--- src/rtl/cpu_consts_pkg.sv ---
// Shared execute-stage constants: divider FSM states and M-extension function encodings.
package cpu_consts;

  typedef enum logic [1:0] {
    S_DIV_IDLE,
    S_DIV_RUN,
    S_DIV_FIX,
    S_DIV_DONE
  } div_state_t;

  // funct3-style encodings shared by the multiply and divide units
  localparam logic [3:0] FUNC_MUL    = 4'd0;
  localparam logic [3:0] FUNC_MULH   = 4'd1;
  localparam logic [3:0] FUNC_MULHSU = 4'd2;
  localparam logic [3:0] FUNC_MULHU  = 4'd3;
  localparam logic [3:0] FUNC_DIV    = 4'd4;
  localparam logic [3:0] FUNC_DIVU   = 4'd5;
  localparam logic [3:0] FUNC_REM    = 4'd6;
  localparam logic [3:0] FUNC_REMU   = 4'd7;

endpackage

--- src/rtl/divide_step.sv ---
// One restoring-division iteration: shift {rem,quo} left, subtract divisor if it fits.
module div_step #(
  parameter int XLEN = 64
) (
  input  logic [XLEN:0]   rem,
  input  logic [XLEN-1:0] quo,
  input  logic [XLEN-1:0] divisor,
  output logic [XLEN:0]   rem_next,
  output logic [XLEN-1:0] quo_next
);

  logic [XLEN+1:0] shifted;
  logic [XLEN+1:0] diff;
  logic            fits;

  // One extra bit above the partial remainder makes the borrow the compare result.
  assign shifted  = {rem, quo[XLEN-1]};
  assign diff     = shifted - {2'b00, divisor};
  assign fits     = ~diff[XLEN+1];
  assign rem_next = fits ? diff[XLEN:0] : shifted[XLEN:0];
  assign quo_next = {quo[XLEN-2:0], fits};

endmodule

--- src/rtl/divide.sv ---
// Iterative RV64M divider (DIV/DIVU/REM/REMU and W forms), one quotient bit per cycle.
module divide
  import cpu_consts::*;
#(
  parameter int XLEN = 64
) (
  input  logic            clk,
  input  logic            reset,
  input  logic [XLEN-1:0] opr_a_i,
  input  logic [XLEN-1:0] opr_b_i,
  input  logic            div_valid_i,
  input  logic [3:0]      div_func_i,
  input  logic            word_op_i,
  output logic            div_ready_o,
  input  logic            flush_i,
  input  logic            div_res_ready_i,
  output logic [XLEN-1:0] div_res_o,
  output logic            div_res_valid_o
);

  localparam int HALF = XLEN / 2;

  function automatic logic [XLEN-1:0] sext_w(input logic [HALF-1:0] x);
    return {{HALF{x[HALF-1]}}, x};
  endfunction

  div_state_t      state;
  logic [6:0]      cnt;
  logic [XLEN:0]   rem_q;
  logic [XLEN-1:0] quo_q, divisor_q, res_q;
  logic            sign_q, sign_r, is_rem_q, word_q;

  logic [3:0]      func_n;
  logic            is_signed, is_rem, a_neg, b_neg, b_zero, ovf, special, accept;
  logic [XLEN-1:0] a_raw, a_ext, b_ext, abs_a, abs_b, min_val, special_res;
  logic [XLEN-1:0] q_val, r_val, pick, fix_res, quo_next;
  logic [XLEN:0]   rem_next;

  // NOTE: every variable gets a default first so no path can infer a latch.
  always_comb begin
    func_n = div_func_i;
    if (!(div_func_i inside {FUNC_DIV, FUNC_DIVU, FUNC_REM, FUNC_REMU})) func_n = FUNC_DIVU;
    is_signed = (func_n == FUNC_DIV) || (func_n == FUNC_REM);
    is_rem    = (func_n == FUNC_REM) || (func_n == FUNC_REMU);

    // a_raw is the dividend at op width as the architecture returns it
    a_raw = word_op_i ? sext_w(opr_a_i[HALF-1:0]) : opr_a_i;
    a_ext = (word_op_i && !is_signed) ? {{HALF{1'b0}}, opr_a_i[HALF-1:0]} : a_raw;
    b_ext = opr_b_i;
    if (word_op_i)
      b_ext = is_signed ? sext_w(opr_b_i[HALF-1:0]) : {{HALF{1'b0}}, opr_b_i[HALF-1:0]};

    a_neg = is_signed & a_ext[XLEN-1];
    b_neg = is_signed & b_ext[XLEN-1];
    abs_a = a_neg ? -a_ext : a_ext;
    abs_b = b_neg ? -b_ext : b_ext;

    min_val = word_op_i ? {{(HALF+1){1'b1}}, {(HALF-1){1'b0}}} : {1'b1, {(XLEN-1){1'b0}}};
    b_zero  = (b_ext == '0);
    ovf     = is_signed && (a_ext == min_val) && (b_ext == '1);
    special = b_zero | ovf;
    if (b_zero) special_res = is_rem ? a_raw : '1;
    else        special_res = is_rem ? '0 : a_raw;
  end

  always_comb begin
    q_val   = sign_q ? -quo_q : quo_q;
    r_val   = sign_r ? -rem_q[XLEN-1:0] : rem_q[XLEN-1:0];
    pick    = is_rem_q ? r_val : q_val;
    fix_res = word_q ? sext_w(pick[HALF-1:0]) : pick;
  end

  div_step #(.XLEN(XLEN)) u_step (
    .rem      (rem_q),
    .quo      (quo_q),
    .divisor  (divisor_q),
    .rem_next (rem_next),
    .quo_next (quo_next)
  );

  assign div_ready_o     = (state == S_DIV_IDLE);
  assign accept          = div_valid_i & div_ready_o & ~flush_i;
  assign div_res_valid_o = (state == S_DIV_DONE) & ~flush_i;
  assign div_res_o       = div_res_valid_o ? res_q : '0;

  // NOTE: non-blocking assignments so every register samples pre-edge values.
  always_ff @(posedge clk or posedge reset) begin
    if (reset) begin
      state     <= S_DIV_IDLE;
      cnt       <= '0;
      rem_q     <= '0;
      quo_q     <= '0;
      divisor_q <= '0;
      res_q     <= '0;
      sign_q    <= 1'b0;
      sign_r    <= 1'b0;
      is_rem_q  <= 1'b0;
      word_q    <= 1'b0;
    end else begin
      case (state)
        S_DIV_IDLE: if (accept) begin
          sign_q    <= a_neg ^ b_neg;
          sign_r    <= a_neg;
          is_rem_q  <= is_rem;
          word_q    <= word_op_i;
          divisor_q <= abs_b;
          rem_q     <= '0;
          // W dividends sit in the upper half so 32 shifts consume them
          quo_q     <= word_op_i ? {abs_a[HALF-1:0], {HALF{1'b0}}} : abs_a;
          cnt       <= word_op_i ? 7'(HALF - 1) : 7'(XLEN - 1);
          if (special) begin
            res_q <= special_res;
            state <= S_DIV_DONE;
          end else begin
            state <= S_DIV_RUN;
          end
        end
        S_DIV_RUN: begin
          if (flush_i) begin
            state <= S_DIV_IDLE;
          end else begin
            rem_q <= rem_next;
            quo_q <= quo_next;
            cnt   <= cnt - 7'd1;
            if (cnt == 7'd0) state <= S_DIV_FIX;
          end
        end
        S_DIV_FIX: begin
          if (flush_i) begin
            state <= S_DIV_IDLE;
          end else begin
            res_q <= fix_res;
            state <= S_DIV_DONE;
          end
        end
        S_DIV_DONE: if (flush_i || div_res_ready_i) state <= S_DIV_IDLE;
        default: state <= S_DIV_IDLE;
      endcase
    end
  end

endmodule

--- config.mk ---
export PLATFORM = ihp-sg13g2
export DESIGN_NAME = divide
export DESIGN_NICKNAME = d
export VERILOG_FILES = /design/src/rtl/cpu_consts_pkg.sv /design/src/rtl/divide_step.sv /design/src/rtl/divide.sv
export SDC_FILE = /design/constraint.sdc
export NUM_CORES = 1
export LEC_CHECK = 0
export BUFFER_PORTS_ARGS = -buffer_cell sg13g2_buf_2
export CAP_MARGIN = 20
export CORE_AREA = 20 20 321 324
export DETAILED_ROUTE_END_ITERATION = 7
export DIE_AREA = 0 0 341 344
export GPL_TIMING_DRIVEN = 0
export PLACE_DENSITY_LB_ADDON = 0.08
export SLEW_MARGIN = 20
export SYNTH_ARGS = -nofsm -noshare
export SYNTH_HDL_FRONTEND = slang
export SYNTH_SLANG_ARGS = --single-unit
--- constraint.sdc ---
create_clock -name clk -period 8.7 [get_ports clk]
set_input_delay 2.61 -clock clk [delete_from_list [all_inputs] [get_ports clk]]
set_output_delay 2.61 -clock clk [all_outputs]
set_load 0.1 [all_outputs]
--- ihp-sg13g2_excerpts/config.mk ---
# Excerpt of ihp-sg13g2/config.mk
# A value set with ?= is a default, which the design's own settings replace.
export DONT_USE_CELLS += \
sg13g2_lgcp_1 \
sg13g2_sighold \
sg13g2_slgcp_1 \
sg13g2_dfrbp_2
export IO_PLACER_V ?= Metal2
export IO_PLACER_H ?= Metal3
export CORE_MARGIN ?= 17.5
export PLACE_DENSITY ?= 0.65
export MIN_ROUTING_LAYER    ?= Metal2
export MAX_ROUTING_LAYER    ?= Metal5
--- ihp-sg13g2_excerpts/tech.lef ---
# Excerpt of ihp-sg13g2/lef/sg13g2_tech.lef
LAYER Metal2
  TYPE ROUTING ;
  DIRECTION VERTICAL ;
  PITCH 0.48 ;
  WIDTH 0.20 ;
END Metal2
LAYER Metal3
  TYPE ROUTING ;
  DIRECTION HORIZONTAL ;
  PITCH 0.42 ;
  WIDTH 0.20 ;
END Metal3
LAYER Metal4
  TYPE ROUTING ;
  DIRECTION VERTICAL ;
  PITCH 0.48 ;
  WIDTH 0.20 ;
END Metal4
LAYER Metal5
  TYPE ROUTING ;
  DIRECTION HORIZONTAL ;
  PITCH 0.42 ;
  WIDTH 0.20 ;
END Metal5
# Excerpt of ihp-sg13g2/lef/sg13g2_stdcell.lef
SITE CoreSite
  CLASS CORE ;
  SIZE 0.48 BY 3.78 ;
END CoreSite
--- ihp-sg13g2_excerpts/setRC.tcl ---
# Excerpt of ihp-sg13g2/setRC.tcl
# kohm/um and pF/um, for estimates until the routed wires are extracted.
set_layer_rc -layer Metal2 -resistance 2.53519E-03 -capacitance 1.69121E-04
set_layer_rc -layer Metal3 -resistance 1.54329E-03 -capacitance 1.82832E-04
set_layer_rc -layer Metal4 -resistance 6.31424E-04 -capacitance 1.66454E-04
set_layer_rc -layer Metal5 -resistance 6.84051E-04 -capacitance 8.57431E-05
set_wire_rc -signal -resistance 2.07259E-03 -capacitance 1.73072E-04
set_wire_rc -clock -resistance 2.48603E-03 -capacitance 1.44812E-04
--- ihp-sg13g2_excerpts/cells.lib ---
/* Parts of the Liberty data used for synthesis and timing (excerpt, values as in the source). It
   holds, for a selection of cell families, the type with the most total area after synthesis (run
   1). Some cells of the worst setup path after synthesis (run 1) are included. Some of that path's
   arcs have their delay table, with only the index points near the path's slews and loads. Further
   tables are examples, with their first few index points only. Everything else is left out. */
/* ihp-sg13g2/lib/sg13g2_stdcell_typ_1p20V_25C.lib */
library (sg13g2_stdcell_typ_1p20V_25C) {
  delay_model : table_lookup;
  capacitive_load_unit (1,pf);
  leakage_power_unit : "1pW";
  time_unit : "1ns";
  voltage_unit : "1V";
  nom_temperature : 25;
  nom_voltage : 1.2;
  operating_conditions (sg13g2_stdcell_typ_1p20V_25C) {
    process : 1;
    temperature : 25;
    voltage : 1.2;
  }
  lu_table_template (TIMING_DELAY_7x7ds1) {
    variable_1 : input_net_transition;
    variable_2 : total_output_net_capacitance;
  }
  power_lut_template (passive_POWER_7x1ds1) {
    variable_1 : input_transition_time;
  }
  cell (sg13g2_and2_1) {
    area : 9.072;
    pin (X) {
      direction : "output";
      function : "(A*B)";
      timing () {
        related_pin : "B";
        timing_sense : positive_unate;
        timing_type : combinational;
        cell_rise (TIMING_DELAY_7x7ds1) {
          index_1 ("0.3294, 0.6408, 1.263");
          index_2 ("0.0648, 0.108");
          values ( \
            "0.341977, 0.461873", \
            "0.390797, 0.510158", \
            "0.460117, 0.57928" \
          );
        }
      }
    }
    pin (A) {
      direction : "input";
      capacitance : 0.00254256;
      rise_capacitance : 0.00254437;
      fall_capacitance : 0.00254074;
    }
    pin (B) {
      direction : "input";
      capacitance : 0.00253612;
      rise_capacitance : 0.0025895;
      fall_capacitance : 0.00248274;
    }
  }
  cell (sg13g2_buf_1) {
    area : 7.2576;
    cell_leakage_power : 110.317;
    pin (X) {
      direction : "output";
      function : "A";
      timing () {
        related_pin : "A";
        timing_sense : positive_unate;
        timing_type : combinational;
        cell_rise (TIMING_DELAY_7x7ds1) {
          index_1 ("0.0186, 0.0966");
          index_2 ("0.001, 0.0234, 0.039, 0.0648, 0.108, 0.18");
          values ( \
            "0.0497009, 0.115315, 0.158891, 0.230819, 0.350969, 0.551218", \
            "0.0829743, 0.149228, 0.192875, 0.26469, 0.385024, 0.585176" \
          );
        }
        cell_fall (TIMING_DELAY_7x7ds1) {
          index_1 ("0.0186, 0.0966, 0.174");
          index_2 ("0.0234, 0.039");
          values ( \
            "0.107891, 0.142774", \
            "0.142136, 0.177085", \
            "0.163464, 0.198522" \
          );
        }
      }
    }
    pin (A) {
      direction : "input";
      capacitance : 0.00226339;
      rise_capacitance : 0.00229273;
      fall_capacitance : 0.00223405;
    }
  }
  cell (sg13g2_dfrbpq_1) {
    area : 48.9888;
    cell_leakage_power : 510.516;
    pin (Q) {
      direction : "output";
      function : "IQ";
    }
    pin (CLK) {
      direction : "input";
      capacitance : 0.00276968;
      rise_capacitance : 0.00296935;
      fall_capacitance : 0.00253673;
      internal_power () {
        rise_power (passive_POWER_7x1ds1) {
          index_1 ("0.0186, 0.0966");
          values ( \
            "0.0110468, 0.0106605" \
          );
        }
      }
    }
    pin (D) {
      direction : "input";
      capacitance : 0.00141962;
      rise_capacitance : 0.00140953;
      fall_capacitance : 0.00142972;
    }
    pin (RESET_B) {
      direction : "input";
      capacitance : 0.00508666;
      rise_capacitance : 0.00509659;
      fall_capacitance : 0.00507838;
    }
    ff (IQ,IQN) {
      clear : "RESET_B'";
      clocked_on : "CLK";
      next_state : "D";
    }
  }
  cell (sg13g2_nor2_1) {
    area : 7.2576;
    pin (Y) {
      direction : "output";
      function : "!(A+B)";
      timing () {
        related_pin : "A";
        timing_sense : negative_unate;
        timing_type : combinational;
        cell_rise (TIMING_DELAY_7x7ds1) {
          index_1 ("0.0186, 0.0966");
          index_2 ("0.001, 0.0234");
          values ( \
            "0.0419479, 0.172917", \
            "0.0656106, 0.20404" \
          );
        }
      }
    }
    pin (A) {
      direction : "input";
      capacitance : 0.00304068;
      rise_capacitance : 0.00301218;
      fall_capacitance : 0.00306918;
    }
    pin (B) {
      direction : "input";
      capacitance : 0.00291906;
      rise_capacitance : 0.00299277;
      fall_capacitance : 0.00284534;
    }
  }
  cell (sg13g2_o21ai_1) {
    area : 9.072;
    cell_leakage_power : 126.64;
    pin (Y) {
      direction : "output";
      function : "!((A1+A2)*B1)";
    }
    pin (A1) {
      direction : "input";
      capacitance : 0.00337155;
      rise_capacitance : 0.00346418;
      fall_capacitance : 0.00327892;
    }
    pin (A2) {
      direction : "input";
      capacitance : 0.0033406;
      rise_capacitance : 0.00352754;
      fall_capacitance : 0.00315366;
    }
    pin (B1) {
      direction : "input";
      capacitance : 0.00320963;
      rise_capacitance : 0.00329962;
      fall_capacitance : 0.00311964;
    }
  }
  cell (sg13g2_xnor2_1) {
    area : 14.5152;
    cell_leakage_power : 194.767;
    pin (Y) {
      direction : "output";
      function : "!(A^B)";
    }
    pin (A) {
      direction : "input";
      capacitance : 0.00562179;
      rise_capacitance : 0.00565498;
      fall_capacitance : 0.0055886;
    }
    pin (B) {
      direction : "input";
      capacitance : 0.00508831;
      rise_capacitance : 0.00510961;
      fall_capacitance : 0.00506701;
    }
  }
}
==> Word level (Yosys, flattened, before mapping) <==
Cells that the tools add are included.
{ "totals": {"regBits": 270, "inputBits": 138, "output_inout_bits": 66} }
{ "classes": {"n_addsub": 6, "eq_ne": 18, "mux": 39, "bitwise_logic": 9, "n_reduce_logical": 17} }
{ "op_table": {"columns": ["cell", "count"], "rows": [
  ["2-to-1 mux 64 bit", 20],
  ["negation 64 bit", 4],
  ["one-hot mux 64 bit (2 select lines)", 2],
  ["2-to-1 mux 65 bit", 3],
  ["one-hot mux 65 bit (2 select lines)", 1],
  ["subtractor 66 x 64 -> 66 bit", 1],
  ["equality test 64 bit", 1],
  ["equality test 64 bit, second input constant", 1],
  ["logical NOT 64 bit", 1],
  ["2-to-1 mux 63 bit", 1],
  ["equality test 4 x 3 -> 1 bit, second input constant", 7],
  ["2-to-1 mux 7 bit", 2],
  ["one-hot mux 7 bit (2 select lines)", 1],
  ["2-to-1 mux 2 bit", 6],
  ["one-hot mux 2 bit (4 select lines)", 1],
  ["logical NOT 7 bit", 1],
  ["subtractor 7 x 1 -> 7 bit, second input constant", 1],
  ["2-to-1 mux 6 bit", 1],
  ["inequality test 2 x 1 -> 1 bit, second input constant", 3],
  ["AND reduction 3 bit", 2],
  ["AND 1 bit", 5],
  ["equality test 2 bit, second input constant", 2],
  ["2-to-1 mux 4 bit", 1],
  ["inequality test 2 bit, second input constant", 2],
  ["13 further kinds", 19]
]} }

==> Longest topological paths before layout <==
Gate-level depths: netlist (run 1).
{ "logic_depth": {"word_depth": 15, "ltp_mapped": 24, "depth_no_buf": 16} }

==> By module <==
Synthesis (run 1) repeated with hierarchy kept, for this count alone.
{ "hier_totals": {"hier_cells": 3749, "area_unflattened_um2": 46977.0} }
{ "by_module_without_submodules": {"columns": ["module", "n_inst", "cells_each", "area_per_inst_um2", "seq_area_each_um2"], "rows": [
  ["divide", 1, 2780, 37460.9, 13227.0],
  ["div_step", 1, 969, 9516.1, 0.0]
]} }

==> Worst setup path before layout (run 1) <==
No wires, ideal clock.
{ "synth_path": {"kind": "in2out", "startpoint": "input port flush_i", "endpoint": "output port div_res_o[53]", "arrival_time_ps": 3797, "t_required_ps": 6090, "setup_slack_ps": 2293, "stages": 5, "path_buffers": 3, "cell_sequence": "buf_1 -> nor2_1 -> buf_1 -> buf_1 -> and2_1"} }
{ "synth_between": {"elab_chain_cells": 3} }
{ "synth_rtl": {"columns": ["item", "line_no", "rtl"], "rows": [
  ["start: declaration", "divide.sv:15", "input logic flush_i,"],
  ["NOT 1 bit", "divide.sv:83", "assign div_res_valid_o = (state == S_DIV_DONE) & ~flush_i;"],
  ["AND 1 bit", "divide.sv:83", null],
  ["named net div_res_valid_o", "divide.sv:18", "output logic div_res_valid_o"],
  ["2-to-1 mux 64 bit", "divide.sv:84", "assign div_res_o = div_res_valid_o ? res_q : '0;"],
  ["end: declaration", "divide.sv:17", "output logic [XLEN-1:0] div_res_o,"]
]} }
The timed path passes the listed nets, and every way through them passes these cells.

==> Final worst setup path (run 1) <==
{ "layout_path": {"startpoint": "input port flush_i", "endpoint": "output port div_res_o[35]"} }
{ "layout_between": {"elab_chain_cells": 3} }
{ "layout_rtl": {"columns": ["item", "line_no"], "rows": [
  ["NOT 1 bit", "divide.sv:83"],
  ["AND 1 bit", "divide.sv:83"],
  ["2-to-1 mux 64 bit", "divide.sv:84"]
]} }
No other way between the ends.

==> Use of the excerpt's cells after synthesis (run 1) <==
{ "synth_cells_by_type": {"columns": ["cell_type", "count", "total_area_um2"], "rows": [
  ["dfrbpq_1", 270, 13227.0],
  ["o21ai_1", 521, 4726.5],
  ["xnor2_1", 239, 3469.1],
  ["buf_1", 405, 2939.3],
  ["nor2_1", 267, 1937.8],
  ["and2_1", 77, 698.5],
  ["types not in the excerpt (27)", 1795, 17927.8],
  ["total", 3574, 44926.1]
]} }

==> Slew, load and delay along the worst setup path after synthesis (run 1) <==
No wires, ideal clock.
{ "synth_path_start": {"kind": "in2out", "port_arrival_ns": 2.6100} }
{ "synth_path_arcs": {"columns": ["cell_type", "arc", "edges", "input_transition_ns", "fanout", "load_cap_pF", "cell_delay_ns"], "rows": [
  ["buf_1", "A -> X", "fall -> fall", 0.0000, 7, 0.0236, 0.1001],
  ["nor2_1", "A -> Y", "fall -> rise", 0.0802, 1, 0.0023, 0.0685],
  ["buf_1", "A -> X", "rise -> rise", 0.0502, 9, 0.0215, 0.1235],
  ["buf_1", "A -> X", "rise -> rise", 0.0964, 10, 0.1233, 0.4275],
  ["and2_1", "B -> X", "rise -> rise", 0.5070, 1, 0.1000, 0.4673]
]} }
{ "synth_path_end": {"arrival_time_ns": 3.7970, "t_required_ns": 6.0900, "setup_slack_ns": 2.2930} }

==> impl_metrics.py, run 1 <==
metrics = {
    "worst_setup_path": {
        "crit_path_top_delay_cell": "buf_1",
        "worstSetupPathType": "in -> out",
        "critPathTopFamily": "buffers and inverters",
        "cp_data_required_time_ns": 6.09,
        "crit_path_end_kind": "output pin",
        "worstPathArrival_ns": 4.30,
        "crit_top_cell": "buf_1",
        "crit_chain": "buf_1, nor2_1, buf_1, buf_1, buf_1, buf_1, and2_1, buf_2",
        "slowest_delay_ns": 0.32,
        "worst-path-max-fanout": 8,
        "cp.buffers_inverters": 6,
        "cp-start-kind": "input pin",
    },
    "sta": {
        "setup-violations-final": 0,
        "max_slew_margin": 0.7244,
        "fmax_ghz": 0.1446,
        "fin_crit_ns": 6.915,
        "hold_viol": 0,
        "finalClockSkew_ns": 0.008271,
        "tightest_slew_ns": 0.6910,
        "slew_viol_final": 0,
        "fanout_violations": 0,
        "layout_worst_path_cycle_share": 0.7948,
        "rsz0062_at_grt": "no",
        "fin_hold_ws_ns": 0.2965,
    },
    "yosys": {
        "synth_area_sq_mm": 0.04493,
        "synthFlopType": "dfrbpq_1",
        "synth_compound_area_frac": 0.2031,
        "yosys_warnings": 1,
        "yosys-top-cells-area": "dfrbpq_1, o21ai_1, xnor2_1, buf_1, nand2_1",
        "yosysSeqAreaShare": 0.2944,
        "ys_seq_elements": 270,
        "ys_top_cells_by_count": "o21ai_1, buf_1, nand2_1",
        "synth_top_area_share": 0.2944,
        "synth.area.mux_share": 0.01575,
        "syn_avg_cell_area_sq_um": 12.57,
        "netlist_instances": 3574,
        "synth_xor_area_frac": 0.1231,
        "synth_comb_area_leader": "simple AND/OR/NAND/NOR gates",
        "yosysTopAreaCell": "dfrbpq_1",
        "synth-simple-area-share": 0.2557,
        "synth_nets": 3712,
        "synthMostInstantiatedCell": "o21ai_1",
        "synth_cell_types": 33,
    },
    "place": {
        "dp_hpwl_um": 129800,
        "gp_congestion": 0.6059,
        "placed_area_sq_mm": 0.04807,
        "portBuffers": 142,
    },
    "grt": {
        "grt_max_degree": 11,
        "overflow": 0,
        "grt_pass1_wl_um": 217700,
        "antenna_found_initial": 0,
        "grt_use_total": 0.1674,
        "grt_pass1_vias": 26469,
    },
    "route": {
        "metal4WireLength_um": 16280,
        "vias": 28268,
        "wl_metal3_um": 71210,
        "drc_errors": 0,
        "drt_iter0_drc": 2640,
        "viasPerCell": 7.028,
        "wl_metal2_um": 65950,
        "first_pass_iters": 5,
        "wl_per_cell_um": 38.59,
        "routed_wl_um": 155200,
        "detail-route-antenna-nets": 0,
    },
    "finish": {
        "n_antenna_cell": 0,
        "drive_gt1_frac": 0.07558,
        "fin_area_sq_mm": 0.05030,
        "synthToLayoutAreaGrowth_pct": 11.97,
        "nets": 4155,
    },
    "die": {
        "tap_cells": 0,
        "ios": 204,
        "start_util": 0.5007,
        "coreArea_sq_mm": 0.08973,
        "die_h_um": 344,
        "std_cell_rows": 79,
        "die_area_sq_mm": 0.1173,
        "die_width_um": 341,
    },
    "pwr": {
        "leakage_nw": 2709,
        "peakVddDrop_v": 0.004642,
        "powerDensity_mw_per_mm2": 154.9,
    },
    "clocking": {
        "cts_root_buf": "buf_16",
        "holdBufCountCts": 0,
        "clk_latency_ns": 0.28,
        "numCtsBuffers": 43,
        "path_clk_slew_ns": 0.03,
        "htree_levels": 3,
        "clock_sinks": 270,
        "cts_setup_buffers": 0,
        "cts_max_path_buffers": 3,
        "cts_tree": "done",
        "cts_resized": 0,
    },
    "hold_path": {
        "min_path_type": "reg -> reg",
    },
    "run": {
        "max_cap_viol_count": 0,
    },
    "run_status": {
        "outcome": "finished, final reports clean",
    },
}
-- final timing paths --
kind,cells past startpoint,end,slack [ns],start
worst max-delay path,8,div_res_o[35],1.79,flush_i
worst min-delay path,1,cnt[1]$_DFFE_PP0P_,0.30,cnt[1]$_DFFE_PP0P_
worst max register to register,25,rem_q[5]$_DFFE_PP0P_,4.42,quo_q[63]$_DFFE_PP0P_
worst min register to register,1,cnt[1]$_DFFE_PP0P_,0.30,cnt[1]$_DFFE_PP0P_
max in group asynchronous,6,res_q[15]$_DFFE_PP0P_,4.91,reset
min in group asynchronous,3,rem_q[53]$_DFFE_PP0P_,2.91,reset
-- layer usage --
metal | part of all wire | global-route usage | vias to the layer above
Metal5 | 0.011 | 0.003823 | -
Metal4 | 0.10 | 0.02379 | 119
Metal3 | 0.46 | 0.2773 | 1765
Metal2 | 0.42 | 0.3767 | 13391
Metal1 | - | - | 12993
-- sequential cells by signal (all words and copies together), names as in the netlist --
register	flops
word_q	1
cnt	7
sign_q	1
sign_r	1
state	2
is_rem_q	1
quo_q	64
rem_q	65
res_q	64
divisor_q	64
-- where the power goes --
part | internal [mW] | switching, mW
combinational | 1.54 | 2.51
sequential | 2.35 | 0.130
clock | 0.820 | 0.443
total | 4.70 | 3.09
-- metrics by stage --
step	util	setup TNS, ns	total power [mW]	instances	worst slack, ns
after floorplan	-	0	5.325	3574	1.323
after global placement	0.5151	-219.38	6.227	3716	-1.045
after detailed placement	0.5357	0	6.390	3971	1.744
after CTS	0.5605	0	7.659	4021	1.743
after global routing	0.5606	0	8.168	4022	1.640
final	0.5606	0	7.792	4022	1.785
-- kinds of logic (layout without fill, tap and decap cells) --
family                 Yosys count  count (layout)
AND/OR/NAND/NOR               1322            1322
AO/OA/AOI/OAI                  948             948
buffers and inverters          614            1062
XOR/XNOR                       381             381
flip-flops                     270             270
multiplexers                    39              39
-- worst reg2reg max path, stage delays in order, from the launching register on --
cell and delay [ns]:
dfrbpq_1 0.17, buf_1 0.15, nor2b_1 0.18, a221oi_1 0.16, o21ai_1 0.21, a21oi_1 0.11
a221oi_1 0.37, or4_1 0.21, and2_1 0.10, buf_2 0.10, o21ai_1 0.07, buf_2 0.13
a221oi_1 0.16, buf_1 0.14, o21ai_1 0.13, and3_1 0.11, a221oi_1 0.21, buf_2 0.18
a21o_1 0.09, buf_2 0.07, buf_1 0.22, buf_2 0.18, buf_1 0.27, nand4_1 0.21
xor2_1 0.14, o21ai_1 0.10
-- layout by cell type (no fill, tap or decap) --
cell type    n
nand4_1     95
and3_1      22
inv_1      111
xnor2_1    239
nand3_1     49
o21ai_1    521
a21oi_1    271
nor2_1     267
inv_2        2
nor3_1      68
mux2_1      39
buf_8       13
and2_1      77
nand3b_1     8
nor2b_1     97
buf_2      184
dfrbpq_1   270
a221oi_1    34
buf_1      661
nor3_2       6
buf_16      49
buf_4       42
nor4_2       7
nor4_1      42
or3_1       19
nand2b_2     1
or2_1       65
xor2_1     142
a21o_1      67
a22oi_1     55
and4_1       2
nand2_1    386
nand2b_1    92
or4_1       19
-- final cells by class --
type | instances | area, sq um
plain buffers | 502 | 4237
clock buffers | 49 | 2223
clock inverters | 1 | 7.258
fillers | 5232 | 39430
inverters | 112 | 611.5
multi-input cells | 2690 | 26850
flip-flops and latches | 270 | 13230
repair buffers | 398 | 3146
Power figures use the tool's default switching activity.
==> run 2: changes to the inputs <==
- ABC_AREA: default -> 1
- CORE_AREA: 20 20 321 324 -> 20 20 322 325
- DIE_AREA: 0 0 341 344 -> 0 0 342 345
- clock period: 8.7 -> 6.06 ns (I/O delays scaled with it)
==> run 2 against run 1 <==
Clock-buffer cell count stayed put. Power is 24% higher. Sequential share of layout area is 0.53 points lower. Combinational power is 5.4% higher. Register-to-register slack worse by 3.3 ns. Synthesized cell count is 10% higher. Global-route usage is 1.1 points lower. Via count is 0.71% higher. Clock skew is 0.0012 ns higher. Design area is 2.0% higher. Cell count is 11% higher. Worst setup slack worse by 1.6 ns. Critical path type is now in -> reg. Critical endpoint is now divisor_q[8]$_DFFE_PP0P_. Largest cell class unchanged.
==> impl_metrics.py, run 2 <==
metrics = {
    "yosys": {
        "yosysSeqAreaShare": 0.2937,
        "ys_seq_elements": 270,
        "yosys-top-cells-area": "dfrbpq_1, nand2_1, a21oi_1, o21ai_1, nor2_1",
        "synthFlopType": "dfrbpq_1",
        "synth_cell_types": 36,
        "syn_avg_cell_area_sq_um": 11.44,
        "synthMostInstantiatedCell": "nand2_1",
        "synth_nets": 4075,
        "yosysTopAreaCell": "dfrbpq_1",
        "synth_top_area_share": 0.2937,
        "netlist_instances": 3937,
        "yosys_warnings": 1,
        "ys_top_cells_by_count": "nand2_1, a21oi_1, inv_1",
        "synth_area_sq_mm": 0.04504,
    },
    "finish": {
        "layout_common_cells": "nand2_1, a21oi_1, buf_1",
        "drive_gt1_frac": 0.1088,
        "fill_cells": 5492,
        "synthToLayoutAreaGrowth_pct": 13.97,
        "fin_area_sq_mm": 0.05133,
        "nets": 4581,
        "largest-register": "rem_q",
        "mostFrequentLayoutCell": "nand2_1",
        "largest_reg_flops": 65,
        "n_antenna_cell": 0,
    },
    "grt": {
        "overflow": 0,
        "grt_use_total": 0.1568,
        "antenna_found_initial": 1,
        "grt_pass1_vias": 26961,
        "grt_pass1_wl_um": 205800,
        "grt_max_degree": 11,
    },
    "clocking": {
        "clk_latency_ns": 0.28,
        "cts_tree": "done",
        "cts_root_buf": "buf_16",
        "htree_levels": 3,
        "path_clk_slew_ns": 0.03,
        "clock_sinks": 270,
        "cts_max_path_buffers": 3,
        "numCtsBuffers": 43,
        "holdBufCountCts": 0,
    },
    "sta": {
        "fin_crit_ns": 5.906,
        "fin_hold_ws_ns": 0.2795,
        "tightest_slew_ns": 0.5871,
        "layout_worst_path_cycle_share": 0.9745,
        "rsz0062_at_grt": "yes",
        "fanout_violations": 0,
        "slew_viol_final": 0,
        "fmax_ghz": 0.1693,
        "max_slew_margin": 0.7659,
        "hold_viol": 0,
        "setup-violations-final": 0,
        "finalClockSkew_ns": 0.009441,
    },
    "die": {
        "tap_cells": 0,
        "ios": 204,
        "die_width_um": 342,
        "std_cell_rows": 79,
        "start_util": 0.5004,
        "coreArea_sq_mm": 0.09002,
        "die_area_sq_mm": 0.1180,
        "die_h_um": 345,
    },
    "route": {
        "wl_per_cell_um": 32.75,
        "viasPerCell": 6.400,
        "routed_wl_um": 145700,
        "first_pass_iters": 6,
        "drc_errors": 0,
        "vias": 28468,
        "drt_iter0_drc": 2274,
        "detail-route-antenna-nets": 0,
    },
    "place": {
        "dp_hpwl_um": 124300,
        "gp_congestion": 0.5746,
        "placed_area_sq_mm": 0.04850,
        "portBuffers": 189,
    },
    "worst_setup_path": {
        "r2r-start": "quo_q[63]$_DFFE_PP0P_",
        "cp-start-kind": "input pin",
        "crit_path_end_kind": "register",
        "worst-path-max-fanout": 8,
        "worstPathArrival_ns": 6.06,
        "worstSetupStartpoint": "word_op_i",
        "cp_data_required_time_ns": 6.21,
        "worstSetupPathType": "in -> reg",
    },
    "hold_path": {
        "worstHoldStart": "res_q[13]$_DFFE_PP0P_",
        "min_path_type": "reg -> reg",
    },
    "run_status": {
        "outcome": "finished, final reports clean",
    },
    "pwr": {
        "powerDensity_mw_per_mm2": 188.8,
        "leakage_nw": 2634,
        "peakVddDrop_v": 0.01330,
    },
    "run": {
        "max_cap_viol_count": 0,
    },
}
run 2: cell types whose count changed after synthesis, sizes merged, moves of 119 or more:
cell   delta
nand2   +353
inv     +330
a21oi   +276
buf     -202
nor2    +151
nand3   +131
o21ai   -119
run 2: final cells by class:
class	instances	area [sq um]	area share
clock buffers	49	2223	0.04330
flip-flops and latches	270	13230	0.2577
repair buffers	461	3917	0.07631
multi-input cells	2924	26390	0.5141
clock inverters	1	7.258	0.0001414
inverters	442	2464	0.04800
plain buffers	301	3103	0.06044
run 2: through the flow:
stage	setup TNS (ns)	utilization	worst slack (ns)	instances	power (mW)
2_1_floorplan	0	-	0.2597	3937	6.533
3_3_place_gp	-21.89	0.5194	-0.2912	4126	7.570
3_5_place_dp	-269.65	0.5388	-2.256	4366	7.762
4_1_cts	0	0.5650	0.001192	4419	9.559
5_1_grt	-2.381	0.5703	-0.07501	4448	10.19
6_report	0	0.5703	0.1544	4448	9.690
run 2: worst max-delay path, stage by stage:
cell	delay (ns)
buf_1	0.13
buf_4	0.16
inv_2	0.10
buf_2	0.20
buf_2	0.17
buf_2	0.19
buf_2	0.18
buf_4	0.18
buf_2	0.17
buf_2	0.16
buf_2	0.16
buf_2	0.20
buf_2	0.21
buf_4	0.20
a21oi_2	0.19
nor2_1	0.08
buf_1	0.15
buf_2	0.18
inv_1	0.16
buf_1	0.15
buf_2	0.18
buf_1	0.14
buf_2	0.19
a21oi_1	0.13
xnor2_1	0.17
a21oi_1	0.09
run 2: worst paths after layout:
check | end | slack [ns] | depth (start not counted)
max in group asynchronous | rem_q[36]$_DFFE_PP0P_ | 3.12 | 6
worst max register to register | rem_q[3]$_DFFE_PP0P_ | 1.13 | 44
worst min-delay path | res_q[13]$_DFFE_PP0P_ | 0.28 | 2
min in group asynchronous | res_q[2]$_DFFE_PP0P_ | 2.03 | 3
worst min register to register | res_q[13]$_DFFE_PP0P_ | 0.28 | 2
worst max-delay path | divisor_q[8]$_DFFE_PP0P_ | 0.15 | 26
run 2: report_power, final:
| part | internal, mW | switching, mW |
|---|---|---|
| Sequential | 3.37 | 0.243 |
| Clock | 1.18 | 0.626 |
| Combinational | 1.49 | 2.78 |
run 2: what timing repair did:
item,4_1_cts,5_1_grt
pin swaps,5,19
setup buffers,3,28
resized for setup,29,60
endpoints found under the setup margin,180,83
run 2: cells by family (layout without fill, tap and decap cells):
kind of cell | after synthesis | count (layout) | share of synthesized area
simple gates | 1721 | 1721 | 0.3149
compound gates | 1023 | 1023 | 0.2109
buf+inv | 743 | 1254 | 0.1224
flops | 270 | 270 | 0.2937
xor+xnor | 180 | 180 | 0.05801
run 2: routing by layer:
metal / vias to the layer above / routed length, um / global-route usage
Metal2: 13169 / 64310 / 0.3496
Metal4: 108 / 10490 / 0.008543
Metal1: 13928 / - / -
Metal5: - / 2601 / 0.008827
Metal3: 1263 / 68260 / 0.2678
